This run uses the ASAP7 PDK with modified .lib files. The gates' delay, capacitance and power values were changed, so the results differ from those of the original ASAP7. The other PDK files (.lef, .gds, wire RC) are unchanged.

--- src/rtl/cond_wait_pkg.sv ---
// Shared slot states and the per-slot match/miss verdict for cond_wait_sched.
// Pure definitions, no state; widths up to 64 bits are supported by the verdict helper.
package cond_wait_pkg;

  typedef enum logic [1:0] {
    IDLE    = 2'd0,
    ARMED   = 2'd1,
    PENDING = 2'd2,
    ISSUED  = 2'd3
  } slot_state_e;

  typedef enum logic [1:0] {
    V_HOLD  = 2'd0,
    V_MATCH = 2'd1,
    V_MISS  = 2'd2
  } verdict_e;

  // d is the forward distance from the pre-step sum to the target; one step
  // lands exactly on it (match), jumps over it (miss) or falls short (hold).
  // d==0 holds, so a slot armed at equality only fires after a full wrap.
  function automatic verdict_e match_verdict(input logic [63:0] target,
                                             input logic [63:0] sum_old,
                                             input logic [63:0] step,
                                             input int unsigned w);
    logic [63:0] mask;
    logic [63:0] d;
    logic [63:0] s;
    mask = (w >= 64) ? '1 : ((64'd1 << w) - 64'd1);
    d    = (target - sum_old) & mask;
    s    = step & mask;
    if (d == s)
      return V_MATCH;
    if ((d != 64'd0) && (d < s))
      return V_MISS;
    return V_HOLD;
  endfunction

endpackage

--- src/rtl/cond_wait_sched_rr_pick.sv ---
// Round-robin first-set selector: first request at or after ptr, wrapping.
// Purely combinational, zero latency; no flow control of its own.
module rr_pick #(
  parameter  int N  = 4,
  localparam int IW = $clog2(N)
) (
  input  logic [N-1:0]  req,
  input  logic [IW-1:0] ptr,
  output logic          found,
  output logic [IW-1:0] idx
);

  logic [IW-1:0] cand;

  // N is a power of two, so ptr+k wraps naturally in IW bits.
  always_comb begin
    found = 1'b0;
    idx   = '0;
    cand  = '0;
    for (int k = 0; k < N; k++) begin
      cand = ptr + IW'(k);
      if (!found && req[cand]) begin
        found = 1'b1;
        idx   = cand;
      end
    end
  end

endmodule

--- src/rtl/cond_wait_sched.sv ---
// Wakes per-slot waiters when cnt_a+cnt_b steps exactly onto their target; skipped targets set missed.
// Match to wake_valid is two edges; the single wake token holds under wake_ready=0 and reloads with zero bubble.
module cond_wait_sched
  import cond_wait_pkg::*;
#(
  parameter  int          NUM_WAITERS = 4,
  parameter  int          CNT_W       = 32,
  parameter  int unsigned A_INIT      = 8,
  parameter  int unsigned B_INIT      = 4,
  parameter  int unsigned A_STEP      = 1,
  parameter  int unsigned B_STEP      = 2,
  localparam int          IW          = $clog2(NUM_WAITERS)
) (
  input  logic                   clk,
  input  logic                   rst_n,
  input  logic                   run,
  input  logic                   arm_valid,
  input  logic [IW-1:0]          arm_id,
  input  logic [CNT_W-1:0]       arm_target,
  output logic                   arm_ready,
  output logic                   wake_valid,
  output logic [IW-1:0]          wake_id,
  input  logic                   wake_ready,
  output logic [CNT_W-1:0]       cnt_a,
  output logic [CNT_W-1:0]       cnt_b,
  output logic [CNT_W-1:0]       sum,
  output logic [NUM_WAITERS-1:0] waiting,
  output logic [NUM_WAITERS-1:0] missed
);

  localparam logic [CNT_W-1:0] STEP = CNT_W'(A_STEP + B_STEP);

  slot_state_e           st   [NUM_WAITERS];
  logic [CNT_W-1:0]      tgt  [NUM_WAITERS];
  verdict_e              vd   [NUM_WAITERS];
  logic [NUM_WAITERS-1:0] pend;
  logic [IW-1:0]         rr_ptr;
  logic [IW-1:0]         pick_ptr;
  logic [IW-1:0]         pick_idx;
  logic                  pick_found;
  logic                  hs;

  assign sum       = cnt_a + cnt_b;
  assign arm_ready = (st[arm_id] == IDLE);
  assign hs        = wake_valid && wake_ready;

  // On a handshake the scan already starts past the slot being retired,
  // which is what keeps back-to-back tokens in round-robin order.
  assign pick_ptr = hs ? IW'(wake_id + 1'b1) : rr_ptr;

  always_comb begin
    pend    = '0;
    waiting = '0;
    for (int i = 0; i < NUM_WAITERS; i++) begin
      pend[i]    = (st[i] == PENDING);
      waiting[i] = (st[i] == ARMED);
      vd[i]      = match_verdict(64'(tgt[i]), 64'(sum), 64'(STEP), CNT_W);
    end
  end

  rr_pick #(
    .N (NUM_WAITERS)
  ) u_pick (
    .req   (pend),
    .ptr   (pick_ptr),
    .found (pick_found),
    .idx   (pick_idx)
  );

  // Arm, evaluate, retire and issue all touch different slots on any edge:
  // arm needs IDLE, evaluate needs ARMED, retire is ISSUED, issue is PENDING.
  always_ff @(posedge clk) begin
    if (!rst_n) begin
      cnt_a      <= CNT_W'(A_INIT);
      cnt_b      <= CNT_W'(B_INIT);
      missed     <= '0;
      wake_valid <= 1'b0;
      wake_id    <= '0;
      rr_ptr     <= '0;
      for (int i = 0; i < NUM_WAITERS; i++) begin
        st[i]  <= IDLE;
        tgt[i] <= '0;
      end
    end else begin
      if (run) begin
        cnt_a <= cnt_a + CNT_W'(A_STEP);
        cnt_b <= cnt_b + CNT_W'(B_STEP);
        for (int i = 0; i < NUM_WAITERS; i++) begin
          if (st[i] == ARMED) begin
            case (vd[i])
              V_MATCH: st[i] <= PENDING;
              V_MISS: begin
                st[i]     <= IDLE;
                missed[i] <= 1'b1;
              end
              default: ;
            endcase
          end
        end
      end

      if (arm_valid && arm_ready) begin
        st[arm_id]     <= ARMED;
        tgt[arm_id]    <= arm_target;
        missed[arm_id] <= 1'b0;
      end

      if (hs) begin
        st[wake_id] <= IDLE;
        rr_ptr      <= IW'(wake_id + 1'b1);
      end

      if (!wake_valid || hs) begin
        wake_valid <= pick_found;
        if (pick_found) begin
          wake_id       <= pick_idx;
          st[pick_idx]  <= ISSUED;
        end
      end
    end
  end

endmodule

--- config.mk ---
export PLATFORM = asap7
export DESIGN_NAME = cond_wait_sched
export DESIGN_NICKNAME = d
export VERILOG_FILES = /design/src/rtl/cond_wait_pkg.sv /design/src/rtl/cond_wait_sched_rr_pick.sv /design/src/rtl/cond_wait_sched.sv
export SDC_FILE = /design/constraint.sdc
export NUM_CORES = 1
export LEC_CHECK = 0
export BUFFER_PORTS_ARGS = -buffer_cell BUFx4_ASAP7_75t_R
export CAP_MARGIN = 10
export CELL_PAD_IN_SITES_DETAIL_PLACEMENT = 1
export CELL_PAD_IN_SITES_GLOBAL_PLACEMENT = 1
export CORE_ASPECT_RATIO = 1.2
export CORE_MARGIN = 1
export CORE_UTILIZATION = 45
export CORNER = WC
export DETAILED_ROUTE_END_ITERATION = 8
export HOLD_SLACK_MARGIN = 6.0
export PLACE_DENSITY_LB_ADDON = 0.1
export SLEW_MARGIN = 20
export SYNTH_ARGS = -nofsm -noshare
export SYNTH_HDL_FRONTEND = slang
export SYNTH_SLANG_ARGS = --single-unit
export WC_NLDM_LIB_FILES = /design/modified/asap7sc7p5t_AO_RVT_SS_nldm_211120.lib /design/modified/asap7sc7p5t_INVBUF_RVT_SS_nldm_220122.lib /design/modified/asap7sc7p5t_OA_RVT_SS_nldm_211120.lib /design/modified/asap7sc7p5t_SIMPLE_RVT_SS_nldm_211120.lib /design/modified/asap7sc7p5t_SEQ_RVT_SS_nldm_220123.lib
--- constraint.sdc ---
# times in ps, capacitances in fF
create_clock -name clk -period 820 [get_ports clk]
set_input_delay 82 -clock clk [delete_from_list [all_inputs] [get_ports clk]]
set_output_delay 82 -clock clk [all_outputs]
set_load 10 [all_outputs]
--- asap7_excerpts/config.mk ---
# Excerpt of asap7/config.mk
# A value set with ?= is a default, which the design's own settings replace.
export DONT_USE_CELLS          = *x1p*_ASAP7* *xp*_ASAP7*
export DONT_USE_CELLS          += SDF* ICG*
export IO_PLACER_H             ?= M4
export IO_PLACER_V             ?= M5
export PLACE_DENSITY ?= 0.60
export MIN_ROUTING_LAYER       ?= M2
export MIN_CLK_ROUTING_LAYER   ?= M4
export MAX_ROUTING_LAYER       ?= M7
--- asap7_excerpts/tech.lef ---
# Excerpt of asap7/lef/asap7_tech_1x_201209.lef
LAYER M2
  TYPE ROUTING ;
  DIRECTION HORIZONTAL ;
  WIDTH 0.018 ;
  PITCH 0.045 0.036 ;
END M2
LAYER M3
  TYPE ROUTING ;
  DIRECTION VERTICAL ;
  PITCH 0.036 ;
  WIDTH 0.018 ;
END M3
LAYER M4
  TYPE ROUTING ;
  DIRECTION HORIZONTAL ;
  PITCH 0.048 ;
  WIDTH 0.024 ;
END M4
LAYER M5
  TYPE ROUTING ;
  DIRECTION VERTICAL ;
  PITCH 0.048 ;
  WIDTH 0.024 ;
END M5
LAYER M6
  TYPE ROUTING ;
  DIRECTION HORIZONTAL ;
  PITCH 0.064 ;
  WIDTH 0.032 ;
END M6
LAYER M7
  TYPE ROUTING ;
  DIRECTION VERTICAL ;
  PITCH 0.064 ;
  WIDTH 0.032 ;
  TYPE ROUTING ;
  DIRECTION VERTICAL ;
END M7
# Excerpt of asap7/lef/asap7sc7p5t_28_R_1x_220121a.lef
SITE asap7sc7p5t
  CLASS CORE ;
  SIZE 0.054 BY 0.270 ;
END asap7sc7p5t
--- asap7_excerpts/setRC.tcl ---
# Excerpt of asap7/setRC.tcl
# Resistance in kohm and capacitance in fF, per um of wire. Final timing uses extracted values instead.
set_layer_rc -layer M2 -resistance 4.62311E-02 -capacitance 1.84542E-01
set_layer_rc -layer M3 -resistance 3.63251E-02 -capacitance 1.53955E-01
set_layer_rc -layer M4 -resistance 2.03083E-02 -capacitance 1.89434E-01
set_layer_rc -layer M5 -resistance 1.93005E-02 -capacitance 1.71593E-01
set_layer_rc -layer M6 -resistance 1.18619E-02 -capacitance 1.76146E-01
set_layer_rc -layer M7 -resistance 1.25311E-02 -capacitance 1.47030E-01
set_wire_rc -signal -resistance 3.23151E-02 -capacitance 1.73323E-01
set_wire_rc -clock -resistance 5.13971E-02 -capacitance 1.44549E-01
--- asap7_excerpts/modified/cells.lib ---
/* modified .lib: these are not the original PDK's values */
/* An excerpt, not the whole library; the values are the modified ones that the flow read. Cells:
   for some kinds of gate, the type with the most instances after synthesis of run 1. It also covers
   part of the worst setup path after layout of run 1. Some of that path's arcs have their delay
   table, with only the index points near the path's slews and loads. Where several tables fit an
   arc's edges, the slowest sets its delay; tables that set no delay on this path are left out. The
   other tables are samples, cut to their first index points. Units and nominal conditions, the same
   in each file, are given once. Everything else is left out. */
/* /design/modified/asap7sc7p5t_AO_RVT_SS_nldm_211120.lib (modified) */
library (asap7sc7p5t_AO_RVT_SS_nldm_211120) {
  delay_model : table_lookup;
  capacitive_load_unit (1,ff);
  leakage_power_unit : "1pW";
  time_unit : "1ps";
  voltage_unit : "1V";
  nom_voltage : 0.63;
  lu_table_template (delay_template_7x7_x1) {
    variable_1 : input_net_transition;
    variable_2 : total_output_net_capacitance;
  }
  cell (AO21x1_ASAP7_75t_R) {
    area : 0.08748;
    leakage_power () {
      value : 2521;
    }
    pin (Y) {
      direction : output;
      function : "(A1 * A2) + (B)";
    }
    pin (A1) {
      direction : input;
      capacitance : 0.560812;
    }
    pin (A2) {
      direction : input;
      capacitance : 0.575795;
    }
    pin (B) {
      direction : input;
      capacitance : 0.576764;
    }
  }
  cell (AO221x1_ASAP7_75t_R) {
    area : 0.1458;
    pin (Y) {
      direction : output;
      function : "(A1 * A2) + (B1 * B2) + (C)";
      timing () {
        related_pin : "A1";
        timing_sense : positive_unate;
        timing_type : combinational;
        when : "(A2 * B1 * !B2 * !C)";
        cell_fall (delay_template_7x7_x1) {
          index_1 ("5, 10");
          index_2 ("0.72, 1.44, 2.88");
          values ( \
            "37.2438, 41.911, 49.5754", \
            "38.3162, 43.0063, 50.6597" \
          );
        }
      }
    }
    pin (A1) {
      direction : input;
      capacitance : 0.476499;
    }
    pin (A2) {
      direction : input;
      capacitance : 0.441088;
    }
    pin (B1) {
      direction : input;
      capacitance : 0.527185;
    }
    pin (B2) {
      direction : input;
      capacitance : 0.491656;
    }
    pin (C) {
      direction : input;
      capacitance : 0.488206;
    }
  }
}
/* /design/modified/asap7sc7p5t_INVBUF_RVT_SS_nldm_220122.lib (modified) */
library (asap7sc7p5t_INVBUF_RVT_SS_nldm_211120) {
  lu_table_template (delay_template_7x7_x1) {
    variable_1 : input_net_transition;
    variable_2 : total_output_net_capacitance;
  }
  cell (BUFx2_ASAP7_75t_R) {
    area : 0.0729;
    leakage_power () {
      value : 3413.48;
    }
    pin (Y) {
      direction : output;
      function : "A";
    }
    pin (A) {
      direction : input;
      capacitance : 0.450785;
    }
  }
  cell (BUFx6f_ASAP7_75t_R) {
    area : 0.1458;
    pin (Y) {
      direction : output;
      function : "A";
      timing () {
        related_pin : "A";
        timing_sense : positive_unate;
        timing_type : combinational;
        cell_fall (delay_template_7x7_x1) {
          index_1 ("5, 10, 20, 40");
          index_2 ("2.88, 5.76, 11.52");
          values ( \
            "14.7639, 16.8945, 20.4431", \
            "15.9548, 18.0452, 21.5629", \
            "18.1492, 20.2813, 23.838", \
            "22.4839, 24.6306, 28.1687" \
          );
        }
      }
    }
    pin (A) {
      direction : input;
      capacitance : 0.996124;
    }
  }
  cell (INVx1_ASAP7_75t_R) {
    area : 0.04374;
    leakage_power () {
      value : 1732.54;
    }
    pin (Y) {
      direction : output;
      function : "!A";
    }
    pin (A) {
      direction : input;
      capacitance : 0.769759;
    }
  }
  cell (INVx2_ASAP7_75t_R) {
    area : 0.05832;
    pin (Y) {
      direction : output;
      function : "!A";
      timing () {
        related_pin : "A";
        timing_sense : negative_unate;
        timing_type : combinational;
        cell_fall (delay_template_7x7_x1) {
          index_1 ("20, 40");
          index_2 ("1.44, 2.88");
          values ( \
            "9.88182, 13.1008", \
            "13.3281, 17.8094" \
          );
        }
      }
    }
    pin (A) {
      direction : input;
      capacitance : 1.47545;
    }
  }
}
/* /design/modified/asap7sc7p5t_OA_RVT_SS_nldm_211120.lib (modified) */
library (asap7sc7p5t_OA_RVT_SS_nldm_211120) {
  lu_table_template (delay_template_7x7_x1) {
    variable_1 : input_net_transition;
    variable_2 : total_output_net_capacitance;
  }
  cell (OA21x2_ASAP7_75t_R) {
    area : 0.10206;
    leakage_power () {
      value : 4841.62;
    }
    pin (Y) {
      direction : output;
      function : "(A1 * B) + (A2 * B)";
      timing () {
        related_pin : "A1";
        timing_sense : positive_unate;
        timing_type : combinational;
        cell_fall (delay_template_7x7_x1) {
          index_1 ("40, 80");
          index_2 ("1.44, 2.88");
          values ( \
            "24.995, 27.9476", \
            "29.3104, 32.4304" \
          );
        }
      }
    }
    pin (A1) {
      direction : input;
      capacitance : 0.625866;
    }
    pin (A2) {
      direction : input;
      capacitance : 0.662367;
    }
    pin (B) {
      direction : input;
      capacitance : 0.648562;
    }
  }
}
/* /design/modified/asap7sc7p5t_SIMPLE_RVT_SS_nldm_211120.lib (modified) */
library (asap7sc7p5t_SIMPLE_RVT_SS_nldm_211120) {
  lu_table_template (delay_template_7x7_x1) {
    variable_1 : input_net_transition;
    variable_2 : total_output_net_capacitance;
  }
  power_lut_template (power_template_7x7_x1) {
    variable_1 : input_transition_time;
    variable_2 : total_output_net_capacitance;
  }
  cell (AND2x2_ASAP7_75t_R) {
    area : 0.08748;
    leakage_power () {
      value : 5352.55;
    }
    pin (Y) {
      direction : output;
      function : "(A * B)";
      timing () {
        related_pin : "B";
        timing_sense : positive_unate;
        timing_type : combinational;
        cell_fall (delay_template_7x7_x1) {
          index_1 ("20, 40");
          index_2 ("1.44, 2.88, 5.76");
          values ( \
            "20.8993, 23.8138, 28.7604", \
            "25.3641, 28.2252, 33.1156" \
          );
        }
      }
    }
    pin (A) {
      direction : input;
      capacitance : 0.56832;
    }
    pin (B) {
      direction : input;
      capacitance : 0.622793;
    }
  }
  cell (FAx1_ASAP7_75t_R) {
    area : 0.20412;
    pin (CON) {
      direction : output;
      function : "(!A * !B) + (!A * !CI) + (!B * !CI)";
      timing () {
        related_pin : "CI";
        timing_sense : negative_unate;
        timing_type : combinational;
        when : "(!A * B)";
        cell_rise (delay_template_7x7_x1) {
          index_1 ("5, 10, 20, 40");
          index_2 ("1.44, 2.88, 5.76");
          values ( \
            "22.0485, 32.9763, 54.6954", \
            "22.9078, 33.8599, 55.6582", \
            "24.5066, 35.5138, 57.2872", \
            "28.0489, 39.1679, 60.8609" \
          );
        }
      }
    }
    pin (SN) {
      direction : output;
      function : "(A * B * !CI) + (A * !B * CI) + (!A * B * CI) + (!A * !B * !CI)";
    }
    pin (A) {
      direction : input;
      capacitance : 1.58053;
    }
    pin (B) {
      direction : input;
      capacitance : 1.72938;
    }
    pin (CI) {
      direction : input;
      capacitance : 1.31233;
    }
  }
  cell (MAJx2_ASAP7_75t_R) {
    area : 0.13122;
    leakage_power () {
      value : 6376.84;
    }
    pin (Y) {
      direction : output;
      function : "(A * B) + (A * C) + (B * C)";
    }
    pin (A) {
      direction : input;
      capacitance : 0.522527;
    }
    pin (B) {
      direction : input;
      capacitance : 0.983456;
    }
    pin (C) {
      direction : input;
      capacitance : 0.829664;
    }
  }
  cell (NAND2x1_ASAP7_75t_R) {
    area : 0.08748;
    leakage_power () {
      value : 1356.47;
    }
    pin (Y) {
      direction : output;
      function : "(!A) + (!B)";
      timing () {
        related_pin : "B";
        timing_sense : negative_unate;
        timing_type : combinational;
        cell_fall (delay_template_7x7_x1) {
          index_1 ("20, 40, 80");
          index_2 ("0.72, 1.44");
          values ( \
            "11.4679, 14.5498", \
            "14.8026, 19.0347", \
            "18.9485, 24.7539" \
          );
        }
      }
      internal_power () {
        related_pin : "B";
        rise_power (power_template_7x7_x1) {
          index_1 ("5, 10, 20");
          index_2 ("0.72, 1.44");
          values ( \
            "0.196639, 0.20279", \
            "0.188563, 0.196265", \
            "0.182292, 0.186446" \
          );
        }
      }
    }
    pin (A) {
      direction : input;
      capacitance : 1.08213;
    }
    pin (B) {
      direction : input;
      capacitance : 1.0816;
    }
  }
  cell (NOR2x1_ASAP7_75t_R) {
    area : 0.08748;
    leakage_power () {
      value : 2258.73;
    }
    pin (Y) {
      direction : output;
      function : "(!A * !B)";
      timing () {
        related_pin : "B";
        timing_sense : negative_unate;
        timing_type : combinational;
        cell_fall (delay_template_7x7_x1) {
          index_1 ("20, 40, 80");
          index_2 ("0.72, 1.44");
          values ( \
            "14.2226, 17.7385", \
            "18.9499, 23.7376", \
            "25.6624, 32.403" \
          );
        }
      }
    }
    pin (A) {
      direction : input;
      capacitance : 0.893195;
    }
    pin (B) {
      direction : input;
      capacitance : 0.907871;
    }
  }
  cell (OR4x1_ASAP7_75t_R) {
    area : 0.10206;
    leakage_power () {
      value : 1704.37;
    }
    pin (Y) {
      direction : output;
      function : "(A) + (B) + (C) + (D)";
      timing () {
        related_pin : "A";
        timing_sense : positive_unate;
        timing_type : combinational;
        cell_fall (delay_template_7x7_x1) {
          index_1 ("20, 40, 80");
          index_2 ("0.72, 1.44");
          values ( \
            "36.6587, 41.0716", \
            "40.0672, 44.473", \
            "47.0843, 51.5978" \
          );
        }
      }
    }
    pin (A) {
      direction : input;
      capacitance : 0.598307;
    }
    pin (B) {
      direction : input;
      capacitance : 0.55067;
    }
    pin (C) {
      direction : input;
      capacitance : 0.546321;
    }
    pin (D) {
      direction : input;
      capacitance : 0.566942;
    }
  }
  cell (TIELOx1_ASAP7_75t_R) {
    area : 0.04374;
    leakage_power () {
      value : 2.89586;
    }
    pin (L) {
      direction : output;
      function : "0";
    }
  }
  cell (XNOR2x2_ASAP7_75t_R) {
    area : 0.16038;
    leakage_power () {
      value : 7051.91;
    }
    pin (Y) {
      direction : output;
      function : "(A * B) + (!A * !B)";
      internal_power () {
        related_pin : "B";
        when : "!A";
        rise_power (power_template_7x7_x1) {
          index_1 ("5, 10");
          index_2 ("1.44, 2.88");
          values ( \
            "0.375747, 0.381107", \
            "0.372308, 0.377556" \
          );
        }
      }
    }
    pin (A) {
      direction : input;
      capacitance : 0.875125;
    }
    pin (B) {
      direction : input;
      capacitance : 0.833027;
    }
  }
  cell (XOR2x2_ASAP7_75t_R) {
    area : 0.16038;
    pin (Y) {
      direction : output;
      function : "(A * !B) + (!A * B)";
      timing () {
        related_pin : "B";
        timing_sense : positive_unate;
        timing_type : combinational;
        when : "!A";
        cell_fall (delay_template_7x7_x1) {
          index_1 ("5, 10");
          index_2 ("1.44, 2.88, 5.76");
          values ( \
            "31.2531, 35.5887, 42.6109", \
            "32.2997, 36.6417, 43.6606" \
          );
        }
      }
    }
    pin (A) {
      direction : input;
      capacitance : 0.821837;
    }
    pin (B) {
      direction : input;
      capacitance : 0.874121;
    }
  }
}
/* /design/modified/asap7sc7p5t_SEQ_RVT_SS_nldm_220123.lib (modified) */
library (asap7sc7p5t_SEQ_RVT_SS_nldm_220123) {
  lu_table_template (delay_template_7x7) {
    variable_1 : input_net_transition;
    variable_2 : total_output_net_capacitance;
  }
  power_lut_template (passive_power_template_7x1) {
    variable_1 : input_transition_time;
  }
  cell (DFFHQNx1_ASAP7_75t_R) {
    area : 0.2916;
    leakage_power () {
      value : 7587.26;
    }
    pin (QN) {
      direction : output;
      function : "IQN";
      timing () {
        related_pin : "CLK";
        timing_sense : non_unate;
        timing_type : rising_edge;
        cell_rise (delay_template_7x7) {
          index_1 ("10, 20");
          index_2 ("0.72, 1.44, 2.88");
          values ( \
            "70.7005, 78.3365, 90.8545", \
            "74.3807, 82.0118, 94.5251" \
          );
        }
      }
    }
    pin (CLK) {
      direction : input;
      capacitance : 0.562764;
      internal_power () {
        when : "(!D * !QN)";
        fall_power (passive_power_template_7x1) {
          index_1 ("5, 10, 20");
          values ( \
            "0.685979, 0.682782, 0.676555" \
          );
        }
      }
    }
    pin (D) {
      direction : input;
      capacitance : 0.661155;
    }
    ff (IQN,IQNN) {
      clocked_on : "CLK";
      next_state : "!D";
    }
  }
}
Results with the modified .lib:
# ---- Word level (Yosys, flattened, before mapping)
# Memories as Yosys holds them, arrays and structs flattened.
# Cells that the tools add are included.
dict set report classes {
  bitwise_logic 10
  magnitude_cmp 10
  mux 120
  eq_ne 20
  n_reduce_logical 22
  addsub 11
}
# cell n
set ops {}
lappend ops {{$reduce_bool A64 Y1} 4}
lappend ops {{$eq A32 B2 Y1 const B} 4}
lappend ops {{$lt A32 B2 Y1 const B} 4}
lappend ops {{$sub A32 B32 Y32} 4}
lappend ops {{$mux W1} 81}
lappend ops {{$mux W2} 30}
lappend ops {{$add A32 B1 Y32 const B} 1}
lappend ops {{$add A32 B2 Y32 const B} 1}
lappend ops {{$add A32 B32 Y32} 1}
lappend ops {{$mux W32} 1}
lappend ops {{$reduce_or A32 Y1} 1}
lappend ops {{$eq A2 B1 Y1 const B} 8}
lappend ops {{$eq A2 B2 Y1 const B} 8}
lappend ops {{$lt A2 B3 Y1 const B} 5}
lappend ops {{$mux W4} 3}
lappend ops {{$logic_and A1 B1 Y1} 10}
lappend ops {{$bmux W1 S2} 4}
lappend ops {{$or A1 B1 Y1} 8}
lappend ops {{$add A2 B1 Y2 const B} 2}
lappend ops {{$add A2 B2 Y2 const B} 2}
lappend ops {{$and A4 B4 Y4} 1}
lappend ops {{$logic_not A1 Y1} 4}
lappend ops {{$not A4 Y4} 1}
lappend ops {{$demux W1 S2} 1}
lappend ops {{other kinds (4)} 4}
dict set report word_totals {
  out_inout_bits 108
  memories 2
  ff_bits 73
  mem_bits_rw 136
  elab_cells 201
  input_bits 39
}
# name depth width read_ports rd_clocked_by_memory_dff write_ports line
set memory_table {}
lappend memory_table {tgt 4 32 4 0 4 cond_wait_sched.sv:34} ;# logic [CNT_W-1:0] tgt [NUM_WAITERS];
lappend memory_table {st 4 2 5 0 7 cond_wait_sched.sv:33} ;# slot_state_e st [NUM_WAITERS];

# ---- Longest topological paths before layout
# Gate-level depths: netlist of run 1.
dict set report depth {
  depth_word 18
  depth_mapped 21
  ltp_nobuf 20
}

# ---- Modules after synthesis
# Synthesis of run 1 repeated with hierarchy kept, for this count alone.
dict set report hier_totals {
  hier_cells 2746
  area_unflattened_um2 327.671
}
# module seq_area_each_um2 cells_each instances area_per_inst_um2
set modules_own_cells {}
lappend modules_own_cells {cond_wait_sched 60.653 2731 1 326.286}
lappend modules_own_cells {rr_pick 0.000 15 1 1.385}

# ---- Worst setup path before layout of run 1
# OpenSTA, ideal clock, no wires.
dict set report synth_timing {
  kind {reg-to-reg}
  startpoint {register cnt_b[2]}
  endpoint {memory st[2][0] (netlist name)}
  t_required_ps 810.2
  path_buffers 0
  path_slack_ps -201.3
  setup_ps 9.8
  stages_incl_launch_ff 21
  arrival_time_ps 1011.5
  period_less_slack_ps 1021.3
  path_cell_list {DFFHQNx1 -> INVx1 -> FAx1 -> XNOR2x2 -> XNOR2x2 -> INVx1 -> FAx1 -> INVx1 -> AO211x2 -> AND5x1 -> OR5x1 -> AO211x2 -> AOI22x1 -> AO221x1 -> AO21x1 -> AO21x2 -> AO222x2 -> OR5x1 -> OR5x1 -> OR5x1 -> AO221x1}
}
# item line
set synth_lines {}
lappend synth_lines {{start, declared} cond_wait_sched.sv:25} ;# output logic [CNT_W-1:0] cnt_b,
lappend synth_lines {{start signal, assigned} cond_wait_sched.sv:75} ;# cnt_b <= CNT_W'(B_INIT);
lappend synth_lines {{start signal, assigned} cond_wait_sched.sv:87} ;# cnt_b <= cnt_b + CNT_W'(B_STEP);
lappend synth_lines {{end, declared} cond_wait_sched.sv:33}

# ---- The excerpt's cells in the synthesized netlist of run 1
# cell_type n total_area_um2
set synth_cells_by_type {}
lappend synth_cells_by_type {INVx1 255 11.154}
lappend synth_cells_by_type {NAND2x1 239 20.908}
lappend synth_cells_by_type {XNOR2x2 213 34.161}
lappend synth_cells_by_type {DFFHQNx1 208 60.653}
lappend synth_cells_by_type {AND2x2 206 18.021}
lappend synth_cells_by_type {BUFx2 166 12.101}
lappend synth_cells_by_type {OR4x1 125 12.758}
lappend synth_cells_by_type {AO21x1 117 10.235}
lappend synth_cells_by_type {OA21x2 81 8.267}
lappend synth_cells_by_type {MAJx2 77 10.104}
lappend synth_cells_by_type {XOR2x2 55 8.821}
lappend synth_cells_by_type {NOR2x1 50 4.374}
lappend synth_cells_by_type {AO221x1 38 5.540}
lappend synth_cells_by_type {FAx1 13 2.654}
lappend synth_cells_by_type {INVx2 4 0.233}
lappend synth_cells_by_type {BUFx6f 3 0.437}
lappend synth_cells_by_type {TIELOx1 1 0.044}
lappend synth_cells_by_type {{types not in the excerpt (36)} 1022 122.399}
lappend synth_cells_by_type {{all cells} 2873 342.863}

# ---- Worst setup path after layout of run 1, arc by arc
# Extracted parasitics: loads include the wires, and delays are computed at the effective capacitance, not at the whole load.
dict set report layout_launch {
  kind {reg-to-reg}
  launch_clock_arrival_ps 74.7
}
# cell_type pins edge_in_out input_wire_delay_ps input_slew_ps load_cap_fF arc_delay_ps
set layout_path_arcs {}
lappend layout_path_arcs {DFFHQNx1 CLK->QN rise->rise 0.0 13.4 1.68 81.6}
lappend layout_path_arcs {NOR2x1 B->Y rise->fall 0.1 42.3 1.38 23.8}
lappend layout_path_arcs {FAx1 CI->CON fall->rise 0.1 24.7 1.56 26.2}
lappend layout_path_arcs {XNOR2x2 B->Y rise->fall 0.1 43.9 0.82 46.6}
lappend layout_path_arcs {XNOR2x2 B->Y fall->rise 0.1 12.1 3.19 39.3}
lappend layout_path_arcs {INVx2 A->Y rise->fall 0.7 25.8 2.85 14.2}
lappend layout_path_arcs {BUFx6f A->Y fall->fall 0.3 15.8 2.78 17.1}
lappend layout_path_arcs {BUFx6f A->Y fall->fall 0.1 7.5 3.59 15.8}
lappend layout_path_arcs {FAx1 CI->CON fall->rise 0.3 8.7 3.06 34.9}
lappend layout_path_arcs {NAND2x1 B->Y rise->fall 0.2 70.1 0.72 17.9}
lappend layout_path_arcs {AO21x1 A2->Y fall->fall 0.1 20.1 0.66 27.5}
lappend layout_path_arcs {AND5x1 E->Y fall->fall 0.0 12.4 1.41 25.0}
lappend layout_path_arcs {OR5x1 B->Y fall->fall 0.2 13.0 1.72 51.8}
lappend layout_path_arcs {AND2x2 B->Y fall->fall 0.1 26.2 0.97 21.3}
lappend layout_path_arcs {XOR2x2 B->Y fall->fall 0.1 8.1 0.69 29.6}
lappend layout_path_arcs {OR5x1 A->Y fall->fall 0.1 11.5 1.34 45.8}
lappend layout_path_arcs {OR5x1 A->Y fall->fall 0.3 23.1 1.12 45.7}
lappend layout_path_arcs {OR4x1 A->Y fall->fall 0.1 21.2 1.22 39.8}
lappend layout_path_arcs {OR5x1 A->Y fall->fall 0.2 19.3 1.00 44.4}
lappend layout_path_arcs {OR5x1 A->Y fall->fall 0.1 20.2 0.68 42.3}
lappend layout_path_arcs {OR5x1 B->Y fall->fall 0.1 17.5 3.64 61.6}
lappend layout_path_arcs {OA21x2 A1->Y fall->fall 1.0 41.4 0.80 23.8}
lappend layout_path_arcs {AO221x1 A1->Y fall->fall 0.1 8.2 0.73 38.0}
dict set report layout_path_end {
  arrival_time_ps 893.2
  t_required_ps 888.7
  path_slack_ps -4.6
}

Results with the modified .lib:
==> results.json, run 1 <==
{
  "cts_buffers": 18,
  "post_drt_wl_per_cell_um": 3.18,
  "layout.nets": 3151,
  "routed_wirelength_mm": 10.8,
  "path_class": "flop to flop",
  "insertedDiodeCount": 0,
  "placed_area_um2": 372,
  "p_leak_nw": 11800,
  "die-area_um2": 877,
  "register_area_um2": 60.7,
  "yosysMostFrequentCell": "INVx1",
  "multi_input_area_um2": 256,
  "drt_iter0_markers": 561,
  "insertion_delay_ps": 80,
  "pre_cts_ws_ps": -16.9,
  "clock-sinks": 208,
  "clk_path_buf_depth": 3,
  "maxCapViolCount": 0,
  "syn_area_um2": 343,
  "ys_top_cells_by_area": "DFFHQNx1 (18%), XNOR2x2 (10%), NAND2x1 (6.1%)",
  "finalMaxSlewViolations": 0,
  "syn_to_final_growth_pct": 11.2,
  "cts_tree": "done",
  "fill_cells": 5179,
  "synth_top_cell_by_area": "DFFHQNx1",
  "htreeDepth": 1,
  "outcome": "finished, violations left",
  "root_buffer": "BUFx8",
  "dp.final_hpwl_mm": 8.71,
  "viasPerCell": 8.62,
  "finalHoldViolCount": 0,
  "grt_max_degree": 54,
  "first_pass_iters": 7,
  "critPathCaptureType": "flop",
  "finalCritPeriodShare_pct": 101,
  "rsz0062_at_grt": "yes",
  "fin_cells": 3386,
  "die_y_um": 32.2,
  "hold_ws_ps": 31.7,
  "yosys-top-cells-count": "INVx1 (255), NAND2x1 (239), XNOR2x2 (213)",
  "synth_top_area_share_pct": 17.7,
  "grt_usage_pct": 14.2,
  "synth_nets": 2925,
  "drive_gt1_share_pct": 41.1,
  "crit_fanout": 4,
  "grt.overflow.total": 0,
  "ant_nets": 0,
  "startpoint_type": "flop",
  "postCtsHoldBufs": 0,
  "dp_cells": 3338,
  "fin_crit_ps": 825,
  "syn_area_per_cell_um2": 0.119,
  "design_area_um2": 381,
  "cp.arrival_ps": 893,
  "seq_area_frac_synth_pct": 17.7,
  "ir_drop_mv": 1.48,
  "yosysUniqueCellTypes": 53,
  "required_ps": 889,
  "skew_ps": 11.4,
  "ys_warn_count": 1,
  "yosys_most_used_dff": "DFFHQNx1",
  "synth-seq-cells": 208,
  "die-width_um": 27.2,
  "violations": "setup timing",
  "via_count": 29200,
  "initial_core_util_pct": 45.5,
  "worst_pin_slew_ps": 238,
  "core_um2": 754,
  "powerDensity_nw_per_um2": 2490,
  "cts.reportedPaths.clkPinSlew_ps": 14,
  "grt_pass1_vias": 27200,
  "fmax_mhz": 1210,
  "io_pins": 147,
  "synth_cells": 2873,
  "async_flop_share_pct": 0,
  "drc": 0,
  "gp_congestion": 0.680,
  "timing.final.ws_setup_ps": -4.57,
  "relSlewSlack_pct": 25.6,
  "min_path_type": "input pin to flop",
  "grt_pass1_wl_mm": 15.7,
  "port_buffers": 145,
  "final-setup-viol-count": 4,
  "fp-row-count": 111
}
## layout by cell type (no fill, tap or decap), types with 107 or more instances in the layout
cell	instances
BUFx3	234
INVx1	252
AND4x1	107
AND3x1	131
XNOR2x2	213
OR4x1	124
AND2x2	206
AO21x1	115
BUFx4	145
DFFHQNx1	208
NAND2x1	238
## sequential cells by signal (all words and copies together) (netlist names)
register    count
cnt_a          32
cnt_b          31
missed          4
rr_ptr          2
st              8
tgt           128
wake_id         2
wake_valid      1
## metal layers
| layer | wire length, um | part of all wire, % | track usage (%) |
|---|---|---|---|
| M6 | 0 | 0 | 0 |
| M5 | 309 | 2.9 | 2.61 |
| M2 | 3710 | 34 | 29.5 |
| M4 | 800 | 7.4 | 1.99 |
| M7 | 0 | 0 | 0 |
| M3 | 5940 | 55 | 33.7 |
## worst max-delay path: stages, from the launching register on
cell and delay (ps):
DFFHQNx1 82, NOR2x1 24, FAx1 26, XNOR2x2 47
XNOR2x2 39, INVx2 14, BUFx6f 17, BUFx6f 16
FAx1 35, NAND2x1 18, AO21x1 28, AND5x1 25
OR5x1 52, AND2x2 21, XOR2x2 30, OR5x1 46
OR5x1 46, OR4x1 40, OR5x1 44, OR5x1 42
OR5x1 62, OA21x2 24, AO221x1 38
## area by class of cell
type,count,area share [%]
multi-input cells,2211,67.1
repair buffers,397,9.97
clock inverters,6,0.122
flip-flops and latches,208,15.9
tie cells,1,0.0115
clock buffers,23,1.67
well taps,278,2.13
inverters,262,3.06
## worst paths after layout
check,startpoint,slack (ps),cells past startpoint,to
hold / removal,arm_target[2],32,2,tgt[1][2]
setup reg to reg,cnt_a[1],-5,22,st[0][0]
setup / recovery,cnt_a[1],-5,22,st[0][0]
hold reg to reg,missed[1],84,2,missed[1]
## report_power, final
part	switching (mW)	leakage (nW)	internal [mW]
Sequential	0.00730	1280	0.376
Clock	0.112	266	0.135
Combinational	0.129	10300	0.177
## cells by family (layout without fill, tap and decap cells)
logic type / after synthesis / in the layout / share of synthesized area (%)
and+or+nand+nor: 1133 / 1133 / 31.2
DFF: 208 / 208 / 17.7
adders and majority gates: 90 / 90 / 3.72
AOI/OAI and AO/OA: 707 / 707 / 26.4
other: 1 / 1 / 0.0128
buffers and inverters: 453 / 688 / 7.75
xor gates and xnor gates: 281 / 281 / 13.2
## per-stage QoR
stage | util, % | setup TNS (ps) | power, mW
finish | 50.5 | -11.5 | 0.948
global route | 50.5 | -146 | 0.966
CTS | 50.3 | -49.3 | 0.945
detailed placement | 49.4 | -74.2 | 0.702
global placement | 49.3 | -12.9 | 0.700
floorplan | - | -668 | 0.653
## timing repair
item | CTS | global route
pin swaps | 11 | 23
setup buffers | 3 | 16
gates resized for setup | 0 | 4
endpoints found under the setup margin | 6 | 11
hold endpoints to repair | 0 | 0
Note: power is estimated with default switching activity, not from simulation.
==> inputs of run 2 (changes only) <==
--- a/config.mk
+++ b/config.mk
@@ -5,7 +5,7 @@
 export SDC_FILE = /design/constraint.sdc
 export NUM_CORES = 1
 export LEC_CHECK = 0
-export BUFFER_PORTS_ARGS = -buffer_cell BUFx4_ASAP7_75t_R
+export BUFFER_PORTS_ARGS = -buffer_cell BUFx2_ASAP7_75t_R
 export CAP_MARGIN = 10
 export CELL_PAD_IN_SITES_DETAIL_PLACEMENT = 1
 export CELL_PAD_IN_SITES_GLOBAL_PLACEMENT = 1
Results with the modified .lib:
==> results.json, run 2 (synthesis results as in run 1) <==
{
  "critPathCaptureType": "flop",
  "hold_depth": 2,
  "drt_iter0_markers": 655,
  "pre_cts_ws_ps": -19.6,
  "cp.arrival_ps": 904,
  "top_usage_layer": "M3",
  "hold_ws_ps": 26.5,
  "routed_wirelength_mm": 10.7,
  "wl_m3_mm": 5.91,
  "rsz0062_at_grt": "yes",
  "maxCapViolCount": 0,
  "outcome": "finished, violations left",
  "use_m3_pct": 33.5,
  "io_pins": 147,
  "insertion_delay_ps": 79,
  "power.total_uw": 944,
  "clk_path_buf_depth": 3,
  "finalCritPeriodShare_pct": 102,
  "final_common_cell": "INVx1",
  "final-setup-viol-count": 5,
  "fin_cells": 3395,
  "p_sw_uw": 249,
  "dp_cells": 3346,
  "wl_m4_um": 831,
  "drc": 0,
  "p_leak_nw": 11500,
  "fin_crit_ps": 838,
  "fill_cells": 5323,
  "die-width_um": 27.2,
  "grt_usage_pct": 14.1,
  "seq_power_share_pct": 40.7,
  "insertedDiodeCount": 0,
  "viasPerCell": 8.64,
  "fp-row-count": 111,
  "p_int_uw": 683,
  "post_drt_wl_per_cell_um": 3.17,
  "reg2reg_to": "st[2][1]",
  "finalMaxSlewViolations": 0,
  "clock-sinks": 208,
  "drive_gt1_share_pct": 41.3,
  "min_path_type": "input pin to flop",
  "finalSetupTns_ps": -48.8,
  "largestRegisters": "tgt (128), cnt_a (32), cnt_b (31)",
  "cts_buffers": 18,
  "grt_pass1_vias": 27200,
  "via_count": 29300,
  "r2r-start": "cnt_a[1]",
  "largest_register_ffs": 128,
  "gp_congestion": 0.671,
  "grt_pass1_wl_mm": 15.6,
  "die-area_um2": 877,
  "die_y_um": 32.2,
  "dp.final_hpwl_mm": 8.68,
  "startpoint_type": "flop",
  "first_pass_iters": 4,
  "r2r_cells": 20,
  "cts.reportedPaths.clkPinSlew_ps": 15,
  "fmax_mhz": 1190,
  "relSlewSlack_pct": 18.5,
  "final_cell_mix": "INVx1 (252), BUFx3 (242), NAND2x1 (239)",
  "critPathLaunch": "cnt_a[1]",
  "ir_drop_mv": 1.29,
  "powerDensity_nw_per_um2": 2500,
  "layout.nets": 3158,
  "initial_core_util_pct": 45.5,
  "htreeDepth": 1,
  "top_register": "tgt",
  "skew_ps": 8.69,
  "pwr-share-clk_pct": 26.1,
  "crit_fanout": 3,
  "switching_share_pct": 26.4,
  "ant_nets": 0,
  "violations": "setup timing",
  "timing.final.ws_setup_ps": -17.8,
  "path_class": "flop to flop",
  "worst_pin_slew_ps": 261,
  "wl_m2_mm": 3.64,
  "gr-usage-m2_pct": 28.5,
  "required_ps": 886,
  "grt_max_degree": 54,
  "cts_tree": "done",
  "root_buffer": "BUFx8",
  "grt.overflow.total": 0,
  "core_um2": 754,
  "power_frac_comb_pct": 33.2,
  "finalHoldViolCount": 0,
  "hold_start": "arm_target[1]",
  "syn_to_final_growth_pct": 10.2,
  "min_to": "tgt[2][1]",
  "ff2ff_setup_slack_ps": -18,
  "port_buffers": 145,
  "grtUsagem4_pct": 2.41
}
run 2: changes by cell type in the layout (fill, tap and decap cells not counted), moves of 2 or more:
cell | previous run | this run
BUFx4 | 145 | 0
BUFx2 | 0 | 144
BUFx3 | 234 | 242
INVx3 | 3 | 6
BUFx6f | 18 | 20
INVx5 | 2 | 0
run 2: worst max path at each step:
stage	to	slack (ps)	cells after the start
2_1_floorplan	st[2][0]	-107	18
5_1_grt	st[2][1]	-30	20
3_3_place_gp	st[2][0]	-9	20
4_1_cts	st[2][1]	-10	20
3_5_place_dp	st[2][1]	-20	20
6_report	st[2][1]	-18	20
run 2: final cells by class:
class	instances	area (um^2)	share of cell area, %
tap	278	8.11	2.14
inverter	262	11.6	3.08
clock buffer	24	6.21	1.64
sequential	208	60.7	16.0
multi-input combinational	2211	256	67.8
clock inverter	7	0.569	0.150
timing repair buffer	404	34.6	9.15
tie	1	0.0437	0.0116
run 2: per-layer routing:
layer | share of wire, % | vias to the layer above
M1 | - | 10900
M2 | 34 | 16700
M3 | 55 | 1530
M4 | 7.7 | 195
M5 | 3.3 | 2
M6 | 0 | 2
M7 | 0.10 | -
run 2: metrics by stage:
| stage | util (%) | cell area (um^2) |
|---|---|---|
| after floorplan | - | 343 |
| after global placement | 48.9 | 369 |
| after detailed placement | 48.9 | 369 |
| after CTS | 49.8 | 376 |
| after global routing | 50.1 | 378 |
| final | 50.1 | 378 |
run 2: power groups by stage:
stage | clock network [mW] | logic (mW) | registers [mW]
after global routing | 0.256 | 0.322 | 0.385
after detailed placement | 0 | 0.307 | 0.393
final | 0.246 | 0.313 | 0.385
after CTS | 0.249 | 0.309 | 0.385
after floorplan | 0 | 0.262 | 0.390
after global placement | 0 | 0.305 | 0.393
run 2: timing repair:
action,in CTS,in global routing
endpoints found under the setup margin,5,12
gates resized for setup,1,7
setup buffers,1,17
hold buffers,0,0
pin swaps,8,11
run 2: worst max-delay path: stages (launching register included):
cell and delay, ps:
DFFHQNx1 81, NOR2x1 26, FAx1 27, XNOR2x2 48, XNOR2x2 40, INVx2 14, FAx1 24, INVx1 20
OR3x1 32, AND5x1 22, OR5x1 53, AO211x2 39, AOI22x1 31, XNOR2x2 48, AO21x1 28, OR5x1 48
OR4x1 40, OR5x1 46, OR5x1 62, OR5x1 52, AO221x1 41
==> inputs of run 3 (changes only) <==
--- a/config.mk
+++ b/config.mk
@@ -16,6 +16,7 @@
 export DETAILED_ROUTE_END_ITERATION = 8
 export HOLD_SLACK_MARGIN = 6.0
 export PLACE_DENSITY_LB_ADDON = 0.1
+export SKIP_CTS_REPAIR_TIMING = 1
 export SLEW_MARGIN = 20
 export SYNTH_ARGS = -nofsm -noshare
 export SYNTH_HDL_FRONTEND = slang
Results with the modified .lib:
==> results.json, run 3 (synthesis results as in run 1) <==
{
  "relSlewSlack_pct": 21.8,
  "insertedDiodeCount": 0,
  "cts_buffers": 18,
  "worst_pin_slew_ps": 250,
  "fp-row-count": 111,
  "pwr-share-clk_pct": 26.2,
  "htreeDepth": 1,
  "cts.reportedPaths.clkPinSlew_ps": 16,
  "outcome": "finished, violations left",
  "drt_iter0_markers": 642,
  "drc": 0,
  "path_delay_family": "simple AND/OR/NAND/NOR gates",
  "grt_pass1_wl_mm": 15.6,
  "viasPerCell": 8.62,
  "io_pins": 147,
  "p_sw_uw": 249,
  "fill_cells": 5322,
  "largestRegisters": "tgt (128), cnt_a (32), cnt_b (31)",
  "dp.final_hpwl_mm": 8.68,
  "die-area_um2": 877,
  "routed_wirelength_mm": 10.7,
  "clk_path_buf_depth": 3,
  "slowest_delay_ps": 81,
  "r2r-start": "cnt_a[1]",
  "violations": "setup timing",
  "clock-sinks": 208,
  "finalHoldViolCount": 0,
  "ir_drop_mv": 1.29,
  "path_class": "flop to flop",
  "via_count": 29300,
  "timing.final.ws_setup_ps": -14.1,
  "skew_ps": 9.60,
  "fin_crit_ps": 834,
  "placed_area_um2": 369,
  "min_path_type": "input pin to flop",
  "port_buffers": 145,
  "ant_nets": 0,
  "cp_cell_sequence": "NOR2x1 -> FAx1 -> XNOR2x2 -> XNOR2x2 -> INVx2 -> FAx1 -> INVx1 -> OR3x1 -> AND5x1 -> OR5x1 -> AO211x2 -> AOI22x1 -> XNOR2x2 -> AO21x1 -> OR5x1 -> OR4x1 -> OR5x1 -> OR5x1 -> OR5x1 -> AO221x1",
  "hold_ws_ps": 25.2,
  "wl_m4_um": 794,
  "hold_start": "arm_target[1]",
  "crit_fanout": 3,
  "critPathLaunch": "cnt_a[1]",
  "rsz0062_at_grt": "yes",
  "wl_m2_mm": 3.67,
  "seq_power_share_pct": 40.8,
  "startpoint_type": "flop",
  "fin_cells": 3397,
  "grt_max_degree": 54,
  "required_ps": 886,
  "syn_to_final_growth_pct": 10.3,
  "critPathCaptureType": "flop",
  "top_layer": "M6",
  "root_buffer": "BUFx8",
  "p_leak_nw": 11500,
  "power_frac_comb_pct": 33.1,
  "design_area_um2": 378,
  "slowest_stage": "DFFHQNx1",
  "cts_tree": "done",
  "gp_congestion": 0.671,
  "p_int_uw": 683,
  "finalMaxSlewViolations": 0,
  "finalSetupTns_ps": -48.4,
  "dp_cells": 3346,
  "initial_core_util_pct": 45.5,
  "fmax_mhz": 1200,
  "insertion_delay_ps": 79,
  "finalCritPeriodShare_pct": 102,
  "grt_usage_pct": 14.1,
  "final-setup-viol-count": 5,
  "final_cell_mix": "INVx1 (252), BUFx3 (242), NAND2x1 (239)",
  "grt_pass1_vias": 27100,
  "maxCapViolCount": 0,
  "drive_gt1_share_pct": 41.3,
  "top_register": "tgt",
  "largest_register_ffs": 128,
  "cp_common_cell": "OR5x1",
  "powerDensity_nw_per_um2": 2500,
  "first_pass_iters": 7,
  "path_buf_inv": 2,
  "post_drt_wl_per_cell_um": 3.16,
  "die-width_um": 27.2,
  "final_common_cell": "INVx1",
  "cp.arrival_ps": 900,
  "grt.overflow.total": 0,
  "die_y_um": 32.2,
  "core_um2": 754,
  "pre_cts_ws_ps": -19.6,
  "layout.nets": 3160,
  "switching_share_pct": 26.4,
  "wl_m3_mm": 5.88
}
run 3: cell count changes in the layout (fill, tap and decap cells not counted):
cell     change
BUFx4f       +1
NOR2x2       -1
NOR2x1       +1
BUFx12f      -1
BUFx6f       +2
run 3: final timing paths:
path                to  depth (start not counted)  slack (ps)
min          tgt[2][1]                          2          25
min reg2reg  missed[2]                          1          86
max           st[2][1]                         20         -14
max reg2reg   st[2][1]                         20         -14
run 3: area by class of cell:
class                   count  area (um^2)  share of cell area (%)
clock buffers              24         6.21                    1.64
inverters                 262         11.6                    3.08
well taps                 278         8.11                    2.14
repair buffers            406         34.7                    9.19
clock inverters             7        0.569                   0.150
tie cells                   1       0.0437                  0.0116
multi-input cells        2211          256                    67.7
flip-flops and latches    208         60.7                    16.0
run 3: per-layer routing:
metal / vias to the layer above / GRT usage, %
M1: 10900 / -
M2: 16700 / 28.5
M3: 1448 / 33.4
M4: 203 / 2.41
M5: 2 / 3.15
M6: 0 / 0
M7: - / 0
run 3: metrics by stage:
step	util (%)	total power, mW
after floorplan	-	0.653
after global placement	48.9	0.697
after detailed placement	48.9	0.700
after CTS	49.8	0.942
after global routing	50.1	0.962
final	50.1	0.943
run 3: power by group through the flow:
stage | clock network (mW) | logic [mW] | registers, mW
2_1_floorplan | 0 | 0.262 | 0.390
3_3_place_gp | 0 | 0.305 | 0.393
3_5_place_dp | 0 | 0.307 | 0.393
4_1_cts | 0.249 | 0.308 | 0.385
5_1_grt | 0.256 | 0.321 | 0.385
6_report | 0.247 | 0.312 | 0.385
